**src/rtl/matrix_op_defs_pkg.sv**
```systemverilog
// Shared definitions for the matrix operator result path: block geometry,
// writer FSM states, shape-word encoding and block capacity check.
package matrix_op_defs_pkg;

  localparam int MATRIX_BLOCK_SIZE     = 256;
  localparam int MATRIX_ADDR_WIDTH     = 12;
  localparam int MATRIX_DATA_WIDTH     = 32;
  localparam int MATRIX_METADATA_WORDS = 3;
  localparam int MATRIX_NAME_BYTES     = 8;

  typedef enum logic [2:0] {
    WR_IDLE,
    WR_META,
    WR_STREAM,
    WR_FILL,
    WR_DONE
  } matrix_writer_state_e;

  // Shape word layout: rows in [15:8], cols in [7:0], upper bits zero.
  function automatic logic [31:0] encode_shape_word(input logic [7:0] rows,
                                                    input logic [7:0] cols);
    return {16'h0000, rows, cols};
  endfunction

  function automatic logic is_data_capacity_ok(input logic [15:0] count,
                                               input int block_size,
                                               input int meta_words);
    return (count != 16'd0) && (int'(count) <= (block_size - meta_words));
  endfunction

endpackage

```
**src/rtl/matrix_result_writer_if.sv**
```systemverilog
// Request/stream/status bundle between a matrix operator (master) and the
// result writer (slave).
interface matrix_result_writer_if #(
  parameter int DATA_WIDTH = 32
);
  import matrix_op_defs_pkg::*;

  logic                                 write_request;
  logic                                 write_ready;
  logic [2:0]                           matrix_id;
  logic [7:0]                           actual_rows;
  logic [7:0]                           actual_cols;
  logic [0:MATRIX_NAME_BYTES-1][7:0]    matrix_name;
  logic [DATA_WIDTH-1:0]                data_in;
  logic                                 data_valid;
  logic                                 writer_ready;
  logic                                 write_done;
  logic                                 write_error;
  logic                                 busy;

  modport master (
    output write_request, matrix_id, actual_rows, actual_cols, matrix_name,
           data_in, data_valid,
    input  write_ready, writer_ready, write_done, write_error, busy
  );

  modport slave (
    input  write_request, matrix_id, actual_rows, actual_cols, matrix_name,
           data_in, data_valid,
    output write_ready, writer_ready, write_done, write_error, busy
  );

endinterface

```
**src/rtl/matrix_address_getter.sv**
```systemverilog
// Base word address of a matrix block: matrix_id * BLOCK_SIZE, wrapped to
// the BRAM address width.
module matrix_address_getter #(
  parameter int BLOCK_SIZE = 256,
  parameter int ADDR_WIDTH = 12
) (
  input  logic [2:0]            matrix_id,
  output logic [ADDR_WIDTH-1:0] base_addr
);

  assign base_addr = ADDR_WIDTH'(32'(matrix_id) * 32'(BLOCK_SIZE));

endmodule

```
**src/rtl/matrix_result_writer.sv**
```systemverilog
// Stores one operator result (metadata words, then row-major data) into its
// matrix BRAM block. Optional tail zeroing: MATRIX_WRITER_ZERO_FILL_EN.
module matrix_result_writer
  import matrix_op_defs_pkg::*;
#(
  parameter int BLOCK_SIZE = MATRIX_BLOCK_SIZE,
  parameter int ADDR_WIDTH = MATRIX_ADDR_WIDTH,
  parameter int DATA_WIDTH = MATRIX_DATA_WIDTH
) (
  input  logic                  clk,
  input  logic                  rst_n,
  matrix_result_writer_if.slave wr,
  output logic                  mem_we,
  output logic [ADDR_WIDTH-1:0] mem_addr,
  output logic [DATA_WIDTH-1:0] mem_din
);

  localparam int META = MATRIX_METADATA_WORDS;
  localparam logic [ADDR_WIDTH-1:0] META_LAST = ADDR_WIDTH'(META - 1);
`ifdef MATRIX_WRITER_ZERO_FILL_EN
  localparam logic [ADDR_WIDTH-1:0] BLOCK_LAST = ADDR_WIDTH'(BLOCK_SIZE - 1);
`endif

  matrix_writer_state_e              state_reg;
  logic [2:0]                        id_reg;
  logic [7:0]                        rows_reg;
  logic [7:0]                        cols_reg;
  logic [0:MATRIX_NAME_BYTES-1][7:0] name_reg;
  logic [15:0]                       count_reg;
  logic [15:0]                       beat_idx_reg;
  logic [ADDR_WIDTH-1:0]             word_idx_reg;
  logic                              write_ready_reg;
  logic                              writer_ready_reg;
  logic                              write_done_reg;
  logic                              write_error_reg;
  logic                              busy_reg;

  logic [ADDR_WIDTH-1:0]             base_addr;
  logic [15:0]                       req_count;
  logic                              beat_accept;
  logic [31:0]                       name_lo;
  logic [31:0]                       name_hi;
  logic [DATA_WIDTH-1:0]             meta_word;

  matrix_address_getter #(
    .BLOCK_SIZE (BLOCK_SIZE),
    .ADDR_WIDTH (ADDR_WIDTH)
  ) u_addr_getter (
    .matrix_id (id_reg),
    .base_addr (base_addr)
  );

  assign req_count   = 16'(wr.actual_rows) * 16'(wr.actual_cols);
  assign beat_accept = (state_reg == WR_STREAM) && writer_ready_reg && wr.data_valid;

  // Name bytes packed little-endian: byte 0 lands in bits [7:0] of word 1.
  for (genvar gi = 0; gi < 4; gi++) begin : g_name_pack
    assign name_lo[gi*8 +: 8] = name_reg[gi];
    assign name_hi[gi*8 +: 8] = name_reg[gi+4];
  end

  always_comb begin
    meta_word = '0;
    if (word_idx_reg == ADDR_WIDTH'(0))
      meta_word = DATA_WIDTH'(encode_shape_word(rows_reg, cols_reg));
    else if (word_idx_reg == ADDR_WIDTH'(1))
      meta_word = DATA_WIDTH'(name_lo);
    else if (word_idx_reg == ADDR_WIDTH'(2))
      meta_word = DATA_WIDTH'(name_hi);
  end

  always_comb begin
    mem_we   = 1'b0;
    mem_din  = '0;
    mem_addr = base_addr + word_idx_reg;
    case (state_reg)
      WR_META: begin
        mem_we  = 1'b1;
        mem_din = meta_word;
      end
      WR_STREAM: begin
        // Oversized results are drained but never reach memory.
        mem_we  = beat_accept && !write_error_reg;
        mem_din = wr.data_in;
      end
      WR_FILL:  mem_we = 1'b1;
      default:  mem_we = 1'b0;
    endcase
  end

  always_ff @(posedge clk or negedge rst_n) begin
    if (!rst_n) begin
      state_reg        <= WR_IDLE;
      id_reg           <= '0;
      rows_reg         <= '0;
      cols_reg         <= '0;
      name_reg         <= '0;
      count_reg        <= '0;
      beat_idx_reg     <= '0;
      word_idx_reg     <= '0;
      write_ready_reg  <= 1'b1;
      writer_ready_reg <= 1'b0;
      write_done_reg   <= 1'b0;
      write_error_reg  <= 1'b0;
      busy_reg         <= 1'b0;
    end else begin
      case (state_reg)
        WR_IDLE, WR_DONE: begin
          if (wr.write_request) begin
            id_reg          <= wr.matrix_id;
            rows_reg        <= wr.actual_rows;
            cols_reg        <= wr.actual_cols;
            name_reg        <= wr.matrix_name;
            count_reg       <= req_count;
            beat_idx_reg    <= '0;
            word_idx_reg    <= '0;
            write_done_reg  <= 1'b0;
            write_error_reg <= 1'b0;
            if (req_count == 16'd0) begin
              write_error_reg <= 1'b1;
              write_done_reg  <= 1'b1;
              state_reg       <= WR_DONE;
            end else if (!is_data_capacity_ok(req_count, BLOCK_SIZE, META)) begin
              write_error_reg  <= 1'b1;
              writer_ready_reg <= 1'b1;
              write_ready_reg  <= 1'b0;
              busy_reg         <= 1'b1;
              state_reg        <= WR_STREAM;
            end else begin
              write_ready_reg <= 1'b0;
              busy_reg        <= 1'b1;
              state_reg       <= WR_META;
            end
          end
        end
        WR_META: begin
          word_idx_reg <= word_idx_reg + 1'b1;
          if (word_idx_reg == META_LAST) begin
            writer_ready_reg <= 1'b1;
            state_reg        <= WR_STREAM;
          end
        end
        WR_STREAM: begin
          if (beat_accept) begin
            word_idx_reg <= word_idx_reg + 1'b1;
            beat_idx_reg <= beat_idx_reg + 16'd1;
            if (beat_idx_reg == count_reg - 16'd1) begin
              writer_ready_reg <= 1'b0;
`ifdef MATRIX_WRITER_ZERO_FILL_EN
              if (!write_error_reg && (word_idx_reg != BLOCK_LAST)) begin
                state_reg <= WR_FILL;
              end else begin
                write_done_reg  <= 1'b1;
                write_ready_reg <= 1'b1;
                busy_reg        <= 1'b0;
                state_reg       <= WR_DONE;
              end
`else
              write_done_reg  <= 1'b1;
              write_ready_reg <= 1'b1;
              busy_reg        <= 1'b0;
              state_reg       <= WR_DONE;
`endif
            end
          end
        end
`ifdef MATRIX_WRITER_ZERO_FILL_EN
        WR_FILL: begin
          word_idx_reg <= word_idx_reg + 1'b1;
          if (word_idx_reg == BLOCK_LAST) begin
            write_done_reg  <= 1'b1;
            write_ready_reg <= 1'b1;
            busy_reg        <= 1'b0;
            state_reg       <= WR_DONE;
          end
        end
`endif
        default: state_reg <= WR_IDLE;
      endcase
    end
  end

  assign wr.write_ready  = write_ready_reg;
  assign wr.writer_ready = writer_ready_reg;
  assign wr.write_done   = write_done_reg;
  assign wr.write_error  = write_error_reg;
  assign wr.busy         = busy_reg;

endmodule

```
**src/flat_wrapper.sv**
```systemverilog
// flat-port wrapper written by rule: the top's interface ports become plain ports
module matrix_result_writer_flat import matrix_op_defs_pkg::*;
#(
  parameter int BLOCK_SIZE = MATRIX_BLOCK_SIZE,
  parameter int ADDR_WIDTH = MATRIX_ADDR_WIDTH,
  parameter int DATA_WIDTH = MATRIX_DATA_WIDTH
)
  (clk, rst_n, mem_we, mem_addr, mem_din, wr_write_request, wr_matrix_id, wr_actual_rows, wr_actual_cols, wr_matrix_name, wr_data_in, wr_data_valid, wr_write_ready, wr_writer_ready, wr_write_done, wr_write_error, wr_busy);
  matrix_result_writer_if #(.DATA_WIDTH(DATA_WIDTH)) wr_i ();
  input  logic clk;
  input  logic rst_n;
  output logic mem_we;
  output logic [ADDR_WIDTH-1:0] mem_addr;
  output logic [DATA_WIDTH-1:0] mem_din;
  input wire logic [$bits(wr_i.write_request)-1:0] wr_write_request;
  input wire logic [$bits(wr_i.matrix_id)-1:0] wr_matrix_id;
  input wire logic [$bits(wr_i.actual_rows)-1:0] wr_actual_rows;
  input wire logic [$bits(wr_i.actual_cols)-1:0] wr_actual_cols;
  input wire logic [$bits(wr_i.matrix_name)-1:0] wr_matrix_name;
  input wire logic [$bits(wr_i.data_in)-1:0] wr_data_in;
  input wire logic [$bits(wr_i.data_valid)-1:0] wr_data_valid;
  output wire logic [$bits(wr_i.write_ready)-1:0] wr_write_ready;
  output wire logic [$bits(wr_i.writer_ready)-1:0] wr_writer_ready;
  output wire logic [$bits(wr_i.write_done)-1:0] wr_write_done;
  output wire logic [$bits(wr_i.write_error)-1:0] wr_write_error;
  output wire logic [$bits(wr_i.busy)-1:0] wr_busy;
  assign wr_i.write_request = wr_write_request;
  assign wr_i.matrix_id = wr_matrix_id;
  assign wr_i.actual_rows = wr_actual_rows;
  assign wr_i.actual_cols = wr_actual_cols;
  assign wr_i.matrix_name = wr_matrix_name;
  assign wr_i.data_in = wr_data_in;
  assign wr_i.data_valid = wr_data_valid;
  assign wr_write_ready = wr_i.write_ready;
  assign wr_writer_ready = wr_i.writer_ready;
  assign wr_write_done = wr_i.write_done;
  assign wr_write_error = wr_i.write_error;
  assign wr_busy = wr_i.busy;
  matrix_result_writer #(.BLOCK_SIZE(BLOCK_SIZE), .ADDR_WIDTH(ADDR_WIDTH), .DATA_WIDTH(DATA_WIDTH)) u_core (.clk(clk), .rst_n(rst_n), .wr(wr_i), .mem_we(mem_we), .mem_addr(mem_addr), .mem_din(mem_din));
endmodule
```
**config.mk**
```make
export PLATFORM = ihp-sg13g2
export DESIGN_NAME = matrix_result_writer_flat
export DESIGN_NICKNAME = d
export VERILOG_FILES = /design/src/rtl/matrix_op_defs_pkg.sv /design/src/rtl/matrix_result_writer_if.sv /design/src/rtl/matrix_address_getter.sv /design/src/rtl/matrix_result_writer.sv /design/src/flat_wrapper.sv
export SDC_FILE = /design/constraint.sdc
export NUM_CORES = 1
export LEC_CHECK = 0
export BUFFER_PORTS_ARGS = -buffer_cell sg13g2_buf_2
export CORE_UTILIZATION = 30
export CTS_BUF_LIST = sg13g2_buf_16
export DETAILED_ROUTE_END_ITERATION = 6
export MAX_ROUTING_LAYER = Metal4
export PLACE_DENSITY = 0.53
export SYNTH_ARGS = -nofsm -noshare
export SYNTH_HDL_FRONTEND = slang
export SYNTH_HIERARCHICAL = 1
export SYNTH_SLANG_ARGS = --single-unit
```
**constraint.sdc**
```tcl
create_clock -name clk -period 4.1 [get_ports clk]
set_input_delay 0.615 -clock clk [delete_from_list [all_inputs] [get_ports clk]]
set_output_delay 0.615 -clock clk [all_outputs]
set_load 0.02 [all_outputs]
```
==> out/metrics.yaml, run 1 <==
cts:
  cts_buffers: 49
  postCtsHoldBufs: 0
  cts_tree: "built"
  ctsRootBufferMaster: "buf_16"
  post-cts-setup-buffers: 0
  clkTransAtPathRegs_ps: 20
  h-tree-depth: 5
  insertion_delay_ps: 290
  clock_sinks: 135
  cts_resized: 0
  cts-root-to-sink-buffers: 3
drt:
  vias: 8969
  vias_per_cell: 6.09
  route.detailed.drc: 0
  drt_wl_total_um: 40800
  avgRoutedWirePerCell_um: 27.7
  drt_iter0_drc: 405
  ant_nets: 0
  dr.pass1.iters: 6
synthesis:
  synth_seq_cells: 135
  netlist_area_mm2: 0.0185
  synth.distinct_cells: 36
  ys_seq_area_share_pct: 35.8
  synth_most_common_cell: "nand2_1"
  syn_area_per_cell_um2: 14.8
  ys.flop_type: "dfrbpq_1"
  ys_warn_count: 5
  yosys.area.top_type_share_pct: 35.8
  synth_area_leaders: "dfrbpq_1 36%, mux2_1 11%, xnor2_1 8.8%, nand2_1 6.3%, o21ai_1 5.9%"
  synth_common_cells: "160 x nand2_1, 135 x dfrbpq_1, 120 x o21ai_1"
  synth_cells: 1247
  synth_area_leader_cell: "dfrbpq_1"
final_layout:
  num_antenna_cells: 0
  fillers: 3931
  syn_to_final_growth_pct: 19.1
  drive_above_1_share_pct: 15.7
  nNetsFinal: 1586
timing:
  hold_viol_final: 0
  period_minus_slack_ps: 3490
  worst_pin_slew_ps: 466
  finalCritPeriodShare_pct: 85.2
  fin_skew_ps: 15.6
  drv_slew: 0
  finalSetupTns_ps: 0
  grt_setup_unrepaired: "no"
  finalSetupViolCount: 0
  max_slew_margin_pct: 81.4
  timing.fmax_mhz: 286
  drv_fanout: 1
floorplanning:
  io_pins: 169
  start_util_pct: 30.4
  taps: 0
  die-width_um: 283
  core_mm2: 0.0609
  dieArea_mm2: 0.0802
  row_count: 65
  die-height_um: 283
placed_design:
  place_hpwl_um: 33800
  gp_congestion: 0.682
  numPortBuffers: 168
grt:
  grt-ovfl-total: 0
  antenna_found_initial: 0
  grt_usage_pct: 9.16
  grt_start_max_net_pins: 17
  grt_pass1_wl_um: 63200
  grt_pass1_vias: 9534
critical_path:
  worst-r2r-cell-count: 14
  crit_path_start_kind: "input pin"
  end_kind: "flop"
  cp_max_fo: 8
  critPathKind: "in2reg"
  crit_required_ps: 4260
  rrSetupSlack_ps: 1310
  r2r_end: "u_core/state_reg[2]"
  crit_arrival_ps: 3660
  r2r-start: "u_core/count_reg[0]"
hold_path:
  hp-class: "reg2reg"
  hold_depth: 2
  worstHoldStart: "u_core/rows_reg[7]"
  whs_endpoint: "u_core/rows_reg[7]"
status:
  status: "complete, but fails checks"
  violations: "fanout limit"
pwr:
  power_per_cell_area_mw_per_mm2: 220
  total_power_uw: 4850
  p_leak_uw: 2.56
  ir_drop_v: 0.00241
flow_run:
  cap_violations: 0
[cell type report]
type	count	area, µm²	share of cell area (%)
clock buffer	49	2220	10.1
clock inverter	7	38.1	0.173
inverter	33	180	0.816
multi-input combinational	967	10600	48.2
sequential	135	6610	30.1
tie	9	65.3	0.297
timing repair buffer	272	2280	10.4
[worst max-delay path by stage]
stage	startpoint	end
3_3_place_gp	wr_actual_cols[3]	u_core/wr.write_ready
5_1_grt	wr_actual_cols[2]	u_core/wr.write_ready
6_report	wr_actual_cols[5]	u_core/wr.write_ready
4_1_cts	wr_actual_cols[3]	u_core/wr.write_ready
3_5_place_dp	wr_actual_cols[3]	u_core/wr.write_ready
2_1_floorplan	wr_actual_rows[4]	u_core/wr.write_ready
[per-stage QoR]
stage	std cells	setup slack (ps)	cell area, µm²	util [%]	hold slack [ps]
2_1_floorplan	1255	1050	18500	-	262
3_3_place_gp	1416	357	19700	32.4	273
3_5_place_dp	1416	319	19700	32.4	282
4_1_cts	1472	607	22000	36.2	288
5_1_grt	1472	303	22000	36.2	312
6_report	1472	605	22000	36.2	287
[placed cells by master, fill, tap and decap left out]
| cell type | n |
|---|---|
| a21o_1 | 12 |
| a21oi_1 | 45 |
| a21oi_2 | 2 |
| a221oi_1 | 6 |
| a22oi_1 | 55 |
| and2_1 | 31 |
| and2_2 | 1 |
| and3_1 | 5 |
| and3_2 | 2 |
| and4_1 | 3 |
| buf_1 | 102 |
| buf_16 | 49 |
| buf_2 | 170 |
| dfrbpq_1 | 135 |
| inv_1 | 40 |
| mux2_1 | 113 |
| nand2_1 | 160 |
| nand2_2 | 4 |
| nand2b_1 | 23 |
| nand3_1 | 31 |
| nand3b_1 | 9 |
| nand4_1 | 28 |
| nor2_1 | 80 |
| nor2_2 | 1 |
| nor2b_1 | 16 |
| nor3_1 | 22 |
| nor4_1 | 10 |
| nor4_2 | 2 |
| o21ai_1 | 120 |
| or2_1 | 25 |
| or4_1 | 5 |
| tielo | 9 |
| xnor2_1 | 112 |
| xor2_1 | 44 |
[kinds of logic after synthesis]
family	count (synthesis)	synth area share (%)
compound gates	240	12.8
other cells	1	0.0393
buf+inv	144	6.79
flops	135	35.8
xor+xnor	156	12.3
mux	113	11.1
simple gates	458	21.2
[report_power, final]
group / total [µW] / internal, µW / switching, µW
sequential: 1770 / 1770 / 0
combinational: 764 / 304 / 459
clock: 2320 / 1730 / 584
total: 4850 / 3800 / 1040
[routing by layer]
metal	GRT usage [%]	wire, µm	vias to the layer above
Metal5	-	0	-
Metal1	-	-	4802
Metal3	11.8	20400	81
Metal2	15.0	19900	4086
Metal4	0	448	0
[critical path, cell delays in order]
cell and delay, ps:
buf_2 90, buf_1 170, nand2_1 160, and2_1 110, o21ai_1 360, xor2_1 210
and2_1 120, a221oi_1 130, and2_1 180, xnor2_1 240, buf_1 170, or2_1 90
and4_1 160, nand4_1 260, nor4_2 320, mux2_1 220, o21ai_1 40
Power figures use the tool's default switching activity.
==> inputs of run 2 (changes only) <==
Settings changed: RECOVER_POWER from default to 100.
==> out/metrics.yaml, run 2 (synthesis results as in run 1) <==
status:
  status: "complete, but fails checks"  # unchanged
  violations: "fanout limit"  # unchanged
floorplanning:
  core_mm2: 0.0609  # unchanged
  taps: 0  # unchanged
  die-height_um: 283  # unchanged
  dieArea_mm2: 0.0802  # unchanged
  start_util_pct: 30.4  # unchanged
  die-width_um: 283  # unchanged
  io_pins: 169  # unchanged
  row_count: 65  # unchanged
cts:
  post-cts-setup-buffers: 0  # unchanged
  clock_sinks: 135  # unchanged
  insertion_delay_ps: 290  # about the same
  postCtsHoldBufs: 0  # unchanged
  cts_buffers: 49  # unchanged
  ctsRootBufferMaster: "buf_16"  # unchanged
  h-tree-depth: 5  # unchanged
  cts_resized: 0  # unchanged
  cts-root-to-sink-buffers: 3  # unchanged
  clkTransAtPathRegs_ps: 20  # about the same
  cts_tree: "built"  # unchanged
timing:
  finalSetupViolCount: 0  # unchanged
  period_minus_slack_ps: 3560  # was 3490 ps
  hold_slack_ps: 287  # about the same
  worst_pin_slew_ps: 449  # was 466 ps
  fin_skew_ps: 14.8  # was 15.6 ps
  finalCritPeriodShare_pct: 86.8  # was 85.2%
  drv_slew: 0  # unchanged
  grt_setup_unrepaired: "no"  # unchanged
  drv_fanout: 1  # unchanged
  hold_viol_final: 0  # unchanged
  timing.fmax_mhz: 281  # was 286 MHz
  finalSetupTns_ps: 0  # unchanged
  max_slew_margin_pct: 82.1  # was 81.4%
drt:
  drt_wl_total_um: 40700  # was 40800 µm
  drt_iter0_drc: 413  # was 405
  dr.pass1.iters: 5  # was 6
  vias_per_cell: 6.08  # was 6.09
  route.detailed.drc: 0  # unchanged
  wl_metal4_um: 533  # was 448 µm
  vias: 8955  # was 8969
  routed-wl-metal3_um: 20300  # was 20400 µm
  wl_metal2_um: 19900  # about the same
  ant_nets: 0  # unchanged
  avgRoutedWirePerCell_um: 27.6  # was 27.7 µm
grt:
  antenna_found_initial: 0  # unchanged
  grt_start_max_net_pins: 17  # unchanged
  grt_usage_pct: 9.16  # unchanged
  grt-ovfl-total: 0  # unchanged
  grt_pass1_wl_um: 63200  # unchanged
  grt_pass1_vias: 9534  # unchanged
final_layout:
  nNetsFinal: 1586  # unchanged
  syn_to_final_growth_pct: 18.5  # was 19.1%
  final_common_cell: "nand2_1"  # was buf_2
  drive_above_1_share_pct: 12.0  # was 15.7%
  num_antenna_cells: 0  # unchanged
  fin_area_mm2: 0.0219  # was 0.0220 mm²
  mostFrequentLayoutCells: "160 x nand2_1, 157 x buf_1, 135 x dfrbpq_1"  # was 170 x buf_2, 160 x nand2_1, 135 x dfrbpq_1
critical_path:
  critPathKind: "in2reg"  # unchanged
  crit_arrival_ps: 3720  # was 3660 ps
  cp_max_fo: 8  # unchanged
  end_kind: "flop"  # unchanged
  crit_required_ps: 4260  # about the same
  crit_path_start_kind: "input pin"  # unchanged
pwr:
  ir_drop_v: 0.00240  # was 0.00241 V
  power_per_cell_area_mw_per_mm2: 221  # was 220 mW/mm²
  p_leak_uw: 2.56  # about the same
placed_design:
  numPortBuffers: 168  # unchanged
  place_hpwl_um: 33800  # unchanged
  gp_congestion: 0.682  # unchanged
  dpl_cell_area_mm2: 0.0197  # unchanged
hold_path:
  hp-class: "reg2reg"  # unchanged
flow_run:
  cap_violations: 0  # unchanged
## run 2: changes by cell type in the layout (fill, tap and decap cells not counted)
cell / change
buf_1: +55
buf_2: -55
## run 2: layer usage
| metal | track usage (%) | share of wire [%] | vias to the layer above |
|---|---|---|---|
| Metal5 | - | 0 | - |
| Metal2 | 15.0 | 49 | 4072 |
| Metal4 | 0 | 1.3 | 0 |
| Metal3 | 11.8 | 50 | 79 |
| Metal1 | - | - | 4804 |
## run 2: worst paths after layout
path / from / end / slack (ps) / cells past startpoint
max: wr_actual_cols[2] / u_core/wr.write_ready / 540 / 19
min: u_core/rows_reg[7] / u_core/rows_reg[7] / 290 / 2
max reg2reg: u_core/count_reg[0] / u_core/state_reg[2] / 1300 / 14
min reg2reg: u_core/rows_reg[7] / u_core/rows_reg[7] / 290 / 2
max in group asynchronous: rst_n / u_core/rows_reg[6] / 2400 / 5
min in group asynchronous: rst_n / u_core/id_reg[2] / 640 / 1
## run 2: critical path: stages
cell and delay (ps):
buf_1 140, buf_1 190, buf_1 210, nand2_1 120, xnor2_1 120, xnor2_1 170
o21ai_1 190, a21o_1 160, a21oi_1 110, nor2_1 150, xnor2_1 140, buf_1 170
nand2_1 80, o21ai_1 140, mux2_1 180, nand4_1 250, nor4_2 330, mux2_1 220
o21ai_1 40
## run 2: stage by stage
stage | worst slack [ps] | total power, µW | utilization (%) | std cells
2_1_floorplan | 1050 | 2380 | - | 1255
3_3_place_gp | 357 | 2530 | 32.4 | 1416
3_5_place_dp | 319 | 2540 | 32.4 | 1416
4_1_cts | 607 | 4870 | 36.2 | 1472
5_1_grt | 234 | 5010 | 36.0 | 1472
6_report | 540 | 4840 | 36.0 | 1472
## run 2: layout make-up
class	instances	area [µm²]
clock buffer	49	2220
inverter	33	180
tie	9	65.3
multi-input combinational	967	10600
clock inverter	7	38.1
sequential	135	6610
timing repair buffer	272	2180
fill	3956	38900
## run 2: report_power, final
part	internal (µW)	switching [µW]
logic	302	457
registers	1770	0
clock network	1730	583
total	3800	1040
==> inputs of run 3 (changes only) <==
==> constraint.sdc (replaced) <==
create_clock -name clk -period 4.1 [get_ports clk]
set_input_delay 0.41 -clock clk [delete_from_list [all_inputs] [get_ports clk]]
set_output_delay 0.41 -clock clk [all_outputs]
set_load 0.02 [all_outputs]
==> out/metrics.yaml, run 3 (synthesis results as in run 1) <==
hold_path:
  worstHoldStart: "u_core/rows_reg[6]"  # was u_core/rows_reg[7]
  whs_endpoint: "u_core/rows_reg[6]"  # was u_core/rows_reg[7]
  hp-class: "reg2reg"  # unchanged
  hold_depth: 2  # unchanged
final_layout:
  syn_to_final_growth_pct: 18.4  # was 18.5%
  mostFrequentLayoutCells: "160 x nand2_1, 154 x buf_1, 135 x dfrbpq_1"  # was 160 x nand2_1, 157 x buf_1, 135 x dfrbpq_1
  fillers: 3900  # was 3956
  drive_above_1_share_pct: 12.0  # about the same
  nNetsFinal: 1583  # was 1586
  num_antenna_cells: 0  # unchanged
  final_common_cell: "nand2_1"  # unchanged
  fin_area_mm2: 0.0219  # about the same
  finalNonFillerCells: 1469  # was 1472
  final_util_pct: 36.0  # about the same
critical_path:
  r2r-start: "u_core/count_reg[0]"  # unchanged
  crit_required_ps: 4250  # was 4260 ps
  worst-r2r-cell-count: 14  # unchanged
  r2r_end: "u_core/state_reg[2]"  # unchanged
  critPathKind: "in2reg"  # unchanged
  cpPeakStageDelay_ps: 340  # was 330 ps
  rrSetupSlack_ps: 1420  # was 1300 ps
  end_kind: "flop"  # unchanged
  crit_arrival_ps: 3590  # was 3720 ps
  cp_max_fo: 8  # unchanged
  slowest_stage: "o21ai_1"  # was nor4_2
  path_cells: "buf_1 -> buf_1 -> buf_1 -> a22oi_1 -> o21ai_1 -> xnor2_1 -> nand3_1 -> nor2b_1 -> xnor2_1 -> xnor2_1 -> a21o_1 -> and3_2 -> o21ai_1 -> mux2_1 -> nand4_1 -> nor4_2 -> mux2_1 -> o21ai_1"  # was buf_1 -> buf_1 -> buf_1 -> nand2_1 -> xnor2_1 -> xnor2_1 -> o21ai_1 -> a21o_1 -> a21oi_1 -> nor2_1 -> xnor2_1 -> buf_1 -> nand2_1 -> o21ai_1 -> mux2_1 -> nand4_1 -> nor4_2 -> mux2_1 -> o21ai_1
  crit_path_start_kind: "input pin"  # unchanged
pwr:
  total_power_uw: 4840  # about the same
  ir_drop_v: 0.00525  # was 0.00240 V
  power_per_cell_area_mw_per_mm2: 221  # about the same
  p_leak_uw: 2.57  # was 2.56 µW
floorplanning:
  core_mm2: 0.0609  # unchanged
  die-height_um: 283  # unchanged
  io_pins: 169  # unchanged
  dieArea_mm2: 0.0802  # unchanged
  start_util_pct: 30.4  # unchanged
  row_count: 65  # unchanged
  taps: 0  # unchanged
  die-width_um: 283  # unchanged
grt:
  grt_pass1_wl_um: 63500  # was 63200 µm
  grt_usage_pct: 9.17  # was 9.16%
  grt-ovfl-total: 0  # unchanged
  antenna_found_initial: 0  # unchanged
  grt_start_max_net_pins: 17  # unchanged
  grt_pass1_vias: 9648  # was 9534
status:
  status: "complete, but fails checks"  # unchanged
  violations: "fanout limit"  # unchanged
timing:
  finalSetupTns_ps: 0  # unchanged
  grt_setup_unrepaired: "no"  # unchanged
  drv_slew: 0  # unchanged
  hold_viol_final: 0  # unchanged
  finalSetupViolCount: 0  # unchanged
  drv_fanout: 1  # unchanged
  max_slew_margin_pct: 80.3  # was 82.1%
  timing.fmax_mhz: 291  # was 281 MHz
  finalCritPeriodShare_pct: 83.7  # was 86.8%
  period_minus_slack_ps: 3430  # was 3560 ps
  worst_pin_slew_ps: 494  # was 449 ps
  fin_skew_ps: 6.74  # was 14.8 ps
cts:
  cts_resized: 0  # unchanged
  cts_buffers: 49  # unchanged
  cts-root-to-sink-buffers: 3  # unchanged
  insertion_delay_ps: 290  # about the same
  post-cts-setup-buffers: 0  # unchanged
  clock_sinks: 135  # unchanged
  h-tree-depth: 5  # unchanged
  ctsRootBufferMaster: "buf_16"  # unchanged
  cts_tree: "built"  # unchanged
  postCtsHoldBufs: 0  # unchanged
  clkTransAtPathRegs_ps: 20  # about the same
flow_run:
  cap_violations: 0  # unchanged
placed_design:
  placed_cells: 1413  # was 1416
  dpl_cell_area_mm2: 0.0197  # about the same
  numPortBuffers: 168  # unchanged
  place_hpwl_um: 33500  # was 33800 µm
  gp_congestion: 0.682  # about the same
drt:
  vias_per_cell: 6.11  # was 6.08
  route.detailed.drc: 0  # unchanged
  ant_nets: 0  # unchanged
  avgRoutedWirePerCell_um: 27.8  # was 27.6 µm
  dr.pass1.iters: 4  # was 5
  drt_iter0_drc: 359  # was 413
  drt_wl_total_um: 40800  # was 40700 µm
  vias: 8978  # was 8955
==> run 3: cell count changes in the layout (fill, tap and decap cells not counted), sizes merged <==
cell	before	now
buf	321	318
==> run 3: worst max-delay path, delay by kind of cell <==
family	cells	cell delay, ps
simple gates	5	920
xor+xnor	3	470
mux	2	410
buf+inv	3	520
compound gates	5	860
==> run 3: worst max path at each step <==
stage | from | endpoint | slack (ps) | cells past startpoint
after detailed placement | wr_actual_cols[3] | u_core/wr.write_ready | 400 | 18
after global routing | wr_actual_cols[3] | u_core/wr.write_ready | 310 | 18
after global placement | wr_actual_cols[3] | u_core/wr.write_ready | 540 | 18
after floorplan | wr_actual_rows[4] | u_core/wr.write_ready | 1260 | 20
after CTS | wr_actual_cols[3] | u_core/wr.write_ready | 700 | 18
final | wr_actual_cols[3] | u_core/wr.write_ready | 670 | 18
==> run 3: routing by layer <==
layer	GRT usage (%)	routed length, µm	vias up
Metal4	0	367	0
Metal2	14.5	19600	4103
Metal3	12.2	20900	91
Metal5	-	0	-
Metal1	-	-	4784
==> run 3: final cells by class <==
type / count / area [µm²] / area share (%)
multi-input cells: 967 / 10600 / 48.5
flip-flops and latches: 135 / 6610 / 30.2
clock buffers: 49 / 2220 / 10.2
repair buffers: 269 / 2160 / 9.87
inverters: 33 / 180 / 0.821
tie cells: 9 / 65.3 / 0.298
clock inverters: 7 / 38.1 / 0.174
==> run 3: per-stage QoR <==
| step | hold slack (ps) | worst slack, ps |
|---|---|---|
| 4_1_cts | 284 | 703 |
| 3_5_place_dp | 279 | 397 |
| 3_3_place_gp | 274 | 543 |
| 6_report | 284 | 667 |
| 5_1_grt | 276 | 309 |
| 2_1_floorplan | 262 | 1260 |
==> run 3: power breakdown <==
| group | internal [µW] | total (µW) | switching (µW) |
|---|---|---|---|
| clock network | 1730 | 2320 | 585 |
| logic | 300 | 748 | 448 |
| registers | 1770 | 1770 | 0 |
| total | 3800 | 4840 | 1030 |
